[src/rtl/dist_ram_pkg.sv]
// Shared definitions for the multi-port distributed RAM.
//   clr_state_e : clear sequencer state encoding (IDLE=0, CLEAR=1).
package dist_ram_pkg;

  typedef enum logic {
    IDLE  = 1'b0,
    CLEAR = 1'b1
  } clr_state_e;

endpackage

[src/rtl/dist_ram_clr_seq.sv]
// Clear sequencer for dist_ram_mport: walks every entry once, driving the
// sweep address, whenever reset or a clear request starts a sweep.
// Ports:
//   clk_i, rst_i : clock, synchronous active-high reset (starts a sweep)
//   clr_i        : one-cycle clear request, honoured only in IDLE
//   busy_o       : high while the sweep is in progress
//   cnt_o        : entry being zeroed on the current edge
module dist_ram_clr_seq
  import dist_ram_pkg::*;
#(
  parameter int unsigned ENTRY_NUM = 32,
  parameter int unsigned AWDTH     = $clog2(ENTRY_NUM)
) (
  input  logic             clk_i,
  input  logic             rst_i,
  input  logic             clr_i,
  output logic             busy_o,
  output logic [AWDTH-1:0] cnt_o
);

  localparam logic [AWDTH-1:0] LAST = AWDTH'(ENTRY_NUM - 1);

  clr_state_e       state;
  clr_state_e       state_next;
  logic [AWDTH-1:0] cnt;
  logic [AWDTH-1:0] cnt_next;

  // State register
  always_ff @(posedge clk_i) begin
    if (rst_i) begin
      state <= CLEAR;
      cnt   <= '0;
    end else begin
      state <= state_next;
      cnt   <= cnt_next;
    end
  end

  // Next-state logic; clr_i during CLEAR neither restarts nor extends
  always_comb begin
    state_next = state;
    cnt_next   = cnt;
    unique case (state)
      IDLE: begin
        if (clr_i) begin
          state_next = CLEAR;
          cnt_next   = '0;
        end
      end
      CLEAR: begin
        cnt_next = cnt + 1'b1;
        if (cnt == LAST) begin
          state_next = IDLE;
        end
      end
      default: begin
        state_next = IDLE;
      end
    endcase
  end

  // Outputs
  always_comb begin
    busy_o = (state == CLEAR);
    cnt_o  = cnt;
  end

endmodule

[src/rtl/dist_ram_mport.sv]
// Multi-read-port distributed RAM with byte-enable writes, optional
// write-to-read forwarding and a sequenced whole-array clear.
// Ports:
//   clk_i, rst_i  : clock, synchronous active-high reset (triggers a clear sweep)
//   we_i          : write request (dropped while busy_o)
//   write_addr_i  : write entry index
//   be_i          : byte enables, bit k covers data bits [8k+7:8k]
//   data_i        : write data
//   read_addr_i   : packed read addresses, port p uses slice p
//   data_o        : packed asynchronous read data, port p uses slice p
//   clr_i         : one-cycle request to zero the array
//   busy_o        : high while the clear sweep runs; reads return 0 then
module dist_ram_mport
  import dist_ram_pkg::*;
#(
  parameter int unsigned XLEN      = 32,
  parameter int unsigned ENTRY_NUM = 32,
  parameter int unsigned NRD       = 2,
  parameter int unsigned BYPASS    = 1
) (
  input  logic                                  clk_i,
  input  logic                                  rst_i,
  input  logic                                  we_i,
  input  logic [$clog2(ENTRY_NUM)-1:0]          write_addr_i,
  input  logic [XLEN/8-1:0]                     be_i,
  input  logic [XLEN-1:0]                       data_i,
  input  logic [NRD*$clog2(ENTRY_NUM)-1:0]      read_addr_i,
  output logic [NRD*XLEN-1:0]                   data_o,
  input  logic                                  clr_i,
  output logic                                  busy_o
);

  localparam int unsigned AWDTH = $clog2(ENTRY_NUM);
  localparam int unsigned NBE   = XLEN / 8;

  logic             busy;
  logic [AWDTH-1:0] sweep_addr;
  logic             accept;
  logic [XLEN-1:0]  old_word;
  logic [XLEN-1:0]  merged_word;

  // No reset on the array so it stays inferable as distributed RAM
  logic [XLEN-1:0]  mem [ENTRY_NUM];

  dist_ram_clr_seq #(
    .ENTRY_NUM (ENTRY_NUM),
    .AWDTH     (AWDTH)
  ) u_clr_seq (
    .clk_i  (clk_i),
    .rst_i  (rst_i),
    .clr_i  (clr_i),
    .busy_o (busy),
    .cnt_o  (sweep_addr)
  );

  assign busy_o = busy;
  assign accept = we_i & ~busy;

  // Word as it will look after this cycle's write; feeds the bypass path
  always_comb begin
    old_word    = mem[write_addr_i];
    merged_word = old_word;
    for (int unsigned b = 0; b < NBE; b++) begin
      if (be_i[b]) begin
        merged_word[b*8 +: 8] = data_i[b*8 +: 8];
      end
    end
  end

  // Single write port: the sweep owns it while busy, user writes otherwise
  always_ff @(posedge clk_i) begin
    if (busy) begin
      mem[sweep_addr] <= '0;
    end else if (accept) begin
      for (int unsigned b = 0; b < NBE; b++) begin
        if (be_i[b]) begin
          mem[write_addr_i][b*8 +: 8] <= data_i[b*8 +: 8];
        end
      end
    end
  end

  // Asynchronous read ports; zero while busy hides a partially cleared array
  always_comb begin
    logic [AWDTH-1:0] raddr;
    raddr  = '0;
    data_o = '0;
    for (int unsigned p = 0; p < NRD; p++) begin
      raddr = read_addr_i[p*AWDTH +: AWDTH];
      if (busy) begin
        data_o[p*XLEN +: XLEN] = '0;
      end else if ((BYPASS != 0) && accept && (raddr == write_addr_i)) begin
        data_o[p*XLEN +: XLEN] = merged_word;
      end else begin
        data_o[p*XLEN +: XLEN] = mem[raddr];
      end
    end
  end

endmodule

[config.mk]
export PLATFORM = ihp-sg13g2
export DESIGN_NAME = dist_ram_mport
export DESIGN_NICKNAME = d
export VERILOG_FILES = /design/src/rtl/dist_ram_pkg.sv /design/src/rtl/dist_ram_clr_seq.sv /design/src/rtl/dist_ram_mport.sv
export SDC_FILE = /design/constraint.sdc
export NUM_CORES = 2
export LEC_CHECK = 0
export BUFFER_PORTS_ARGS = -buffer_cell sg13g2_buf_2
export CAP_MARGIN = 20
export CORE_ASPECT_RATIO = 0.7
export CORE_MARGIN = 35
export CORE_UTILIZATION = 45
export DETAILED_ROUTE_END_ITERATION = 12
export PLACE_DENSITY = 0.62
export SLEW_MARGIN = 20
export SYNTH_ARGS = -nofsm -noshare
export SYNTH_HDL_FRONTEND = slang
export SYNTH_SLANG_ARGS = --single-unit
[constraint.sdc]
create_clock -name clk_i -period 2.45 [get_ports clk_i]
set_clock_uncertainty 0.2 [all_clocks]
set_input_delay 0.49 -clock clk_i [delete_from_list [all_inputs] [get_ports clk_i]]
set_output_delay 0.49 -clock clk_i [all_outputs]
set_load 0.1 [all_outputs]
==> metrics.txt <==
status=complete, but fails checks; failing checks=max-fanout violations, negative setup slack; internal power=36.09 mW; H-Tree Depth=5; final hold viol count=0; DRT iter0 DRCs=3995; Placed Cells=7017; final wirelength=385.4 mm; Clk Latency, worst-skew pair=0.43 ns; nets=7379; post-DR wirelength/cell=52.60 um; post-synthesis compound-gate area fraction=0.03937; Reg clk slew, reported paths=0.02 ns; sequential area share after synthesis=0.4081; reg-to-reg critical path startpoint=u_clr_seq.busy_o; area delta synth->final=28.60%; slowest stage delay, CP=0.22 ns; busiest grt layer=Metal2; CP cell instances=buf_16 > buf_16 > buf_16 > buf_2 > mux4_1 > mux4_1 > nor2_1 > nor3_2 > a21oi_2 > a221oi_1 > buf_4 > buf_16; Most used DFF post-synth=dfrbpq_1; post-synthesis simple-gate area fraction=0.07453; Port Buffers=119; hold path start=mem[30][20]; Worst Slack Setup Final=-0.2618 ns; Yosys warnings=1; IO Pins=120; Leakage=8547 nW; CTS tree=done; Fin Hold WS=0.1402 ns; DR DRC count=0; Sequential Power Share=0.525; vias per cell=7.110; Critical Path Fanout Max=7; Metal3 usage=0.2485; vias in the first global route=53140; Final period util=1.107; CP required=1.76 ns; Seq cells post-synth=1030; setup TNS=-11.10 ns; grt total ovfl=0; Sw Pwr=7.677 mW; Worst path top cell family by delay=buffers and inverters; initial antenna violation count=2; WHS Endpoint=mem[30][20]; num rows=115; CTS Root Cell=buf_16; syn avg cell area=23.85 um^2; Tmin final=2.712 ns; DIE AREA=0.3542 mm^2; area taken by multi-input logic gates=0.06459 mm^2; most frequent cells in the layout=1268 x mux2_1, 1030 x tiehi, 1029 x dfrbpq_1; Core Util, Final=0.5840; post-route ant nets=0; Setup crit start=write_addr_i[2]; Distinct cells, synth=40; Worst Reg-to-Reg Cells=9; Final Wtd Congestion=0.5646; fillers=13060; nature of the critical path startpoint=primary input; post-route insts no fill=7326; HP Class=reg2reg; f_max=0.3688 GHz; Slew @ Worst Pin=0.5305 ns; largest family of logic cells by synthesized area=multiplexers; die span in x=696.5 um; Slew headroom=0.7884; CTS Sinks=1030; Die Span Y=508.6 um; first-pass GRT wire length=518.6 mm; post-synthesis xor/xnor area fraction=0.001174; Gate power share=0.103; max_cap viols=0; ratio of cells with drive above 1 in the final layout=0.2227; gr usage total=0.1350; most common cell after layout, fill and taps aside=mux2_1; Storage cell area=0.05046 mm^2; PD cells=275.3 mW/mm^2; CP Buf/Inv Count=6; max-fanout violation count=2; Slew Limit Fails=0; Metal2 GRT Util=0.2801; hold path depth=1; CTS Buffer Depth=4; Clk pwr share=0.373; RSZ-0062 raised after global routing=yes; maximum vdd drop=7.819 mV; critical path class=in2out; Sw Share=0.1754; DR pass1 iterations=5; mux cell area share after synthesis=0.4004; Post-Place Setup Slack=-0.8358 ns; largest net degree at the start of global routing=17; vias=52090; Worst R2R End=mem[29][28]; Mapped Cells=5185; slowest CP cell=mux4_1; CTS Buf Count=178; cell repeated most along the worst path=buf_16; TAP cells=0; DPL Wire Length=291.8 mm; # setup viols final=64; Post-Syn Area=0.1237 mm^2; R2R Setup Slk=0.27 ns; Global Route Metal4 Usage=0.009889; Starting Density=0.4541; fin area=0.1590 mm^2; CP arrival=2.02 ns; Core Region=0.2723 mm^2; placed cell areas=0.1452 mm^2; Critical Path End Type=primary output; Final Power=43.78 mW
[power by group through the flow]
stage	Sequential [mW]	Combinational, mW	Clock [mW]
floorplan	23.1	2.71	0
global placement	23.1	3.97	0
detailed placement	23.1	3.99	0
CTS	23.0	4.29	16.2
global route	23.0	4.62	16.9
finish	23.0	4.49	16.3
[synthesized netlist by cell type, types with 39 or more instances]
| master | n | area share |
|---|---|---|
| nand3_1 | 73 | 0.0054 |
| buf_4 | 205 | 0.024 |
| nor2_2 | 58 | 0.0051 |
| nor2_1 | 252 | 0.015 |
| buf_1 | 83 | 0.0049 |
| buf_2 | 244 | 0.018 |
| mux2_1 | 1269 | 0.19 |
| mux4_1 | 695 | 0.21 |
| and2_1 | 60 | 0.0044 |
| a22oi_1 | 147 | 0.013 |
| nand2b_1 | 148 | 0.011 |
| a221oi_1 | 50 | 0.0059 |
| o21ai_1 | 166 | 0.012 |
| dfrbpq_1 | 1030 | 0.41 |
| nor4_1 | 39 | 0.0034 |
| a21oi_1 | 100 | 0.0073 |
| nand2_1 | 126 | 0.0074 |
| buf_8 | 141 | 0.027 |
[logic make-up (layout without fill, tap and decap cells)]
family	after synthesis	count (layout)
other	1	1032
buffers and inverters	697	1807
AO/OA/AOI/OAI	473	473
flip-flops	1030	1030
XOR/XNOR	10	10
AND/OR/NAND/NOR	1010	1010
multiplexers	1964	1964
[how the worst max path moves through the flow]
stage / depth (start not counted) / to / slack, ns
global placement: 12 / data_o[15] / -0.50
global route: 15 / data_o[27] / -0.39
detailed placement: 12 / data_o[60] / -0.84
finish: 12 / data_o[0] / -0.26
floorplan: 10 / data_o[37] / -0.57
CTS: 9 / data_o[6] / -0.28
[area by class of cell]
type | count | area share
Tie cell | 1030 | 0.04701
Clock buffer | 179 | 0.05106
Clock inverter | 1 | 0.00004564
Inverter | 19 | 0.0007188
Multi-Input combinational cell | 3457 | 0.4062
Antenna cell | 2 | 0.00006846
Timing Repair Buffer | 1608 | 0.1776
Sequential cell | 1030 | 0.3173
[worst register-to-register path, stage by stage (launching register included)]
cell and delay [ns]:
dfrbpq_2 0.20, nand2b_2 0.14, buf_1 0.10, nor2_2 0.11, buf_1 0.31, buf_2 0.24, and2_1 0.30, buf_8 0.15
buf_1 0.16, mux2_1 0.14
[sequential cells by signal, indices dropped and copies added, names as in the netlist]
register / count
u_clr_seq.busy_o: 1
u_clr_seq.cnt_o: 5
mem: 1024
[per-layer routing]
| metal | wire length [um] | up-vias | share of wire |
|---|---|---|---|
| Metal5 | 4068 | - | 0.011 |
| Metal4 | 20300 | 192 | 0.053 |
| Metal3 | 192000 | 2252 | 0.50 |
| Metal2 | 168900 | 25160 | 0.44 |
| Metal1 | - | 24480 | - |
[what timing repair did]
item                                    in CTS  in global routing
setup buffers                               89                 57
endpoints found under the setup margin      65                 64
cloned                                       0                  0
pin swaps                                  131                107
gates resized for setup                    393                130
hold endpoints to repair                     5                  0
hold buffers                                 1                  0
Power figures use the tool's default switching activity.
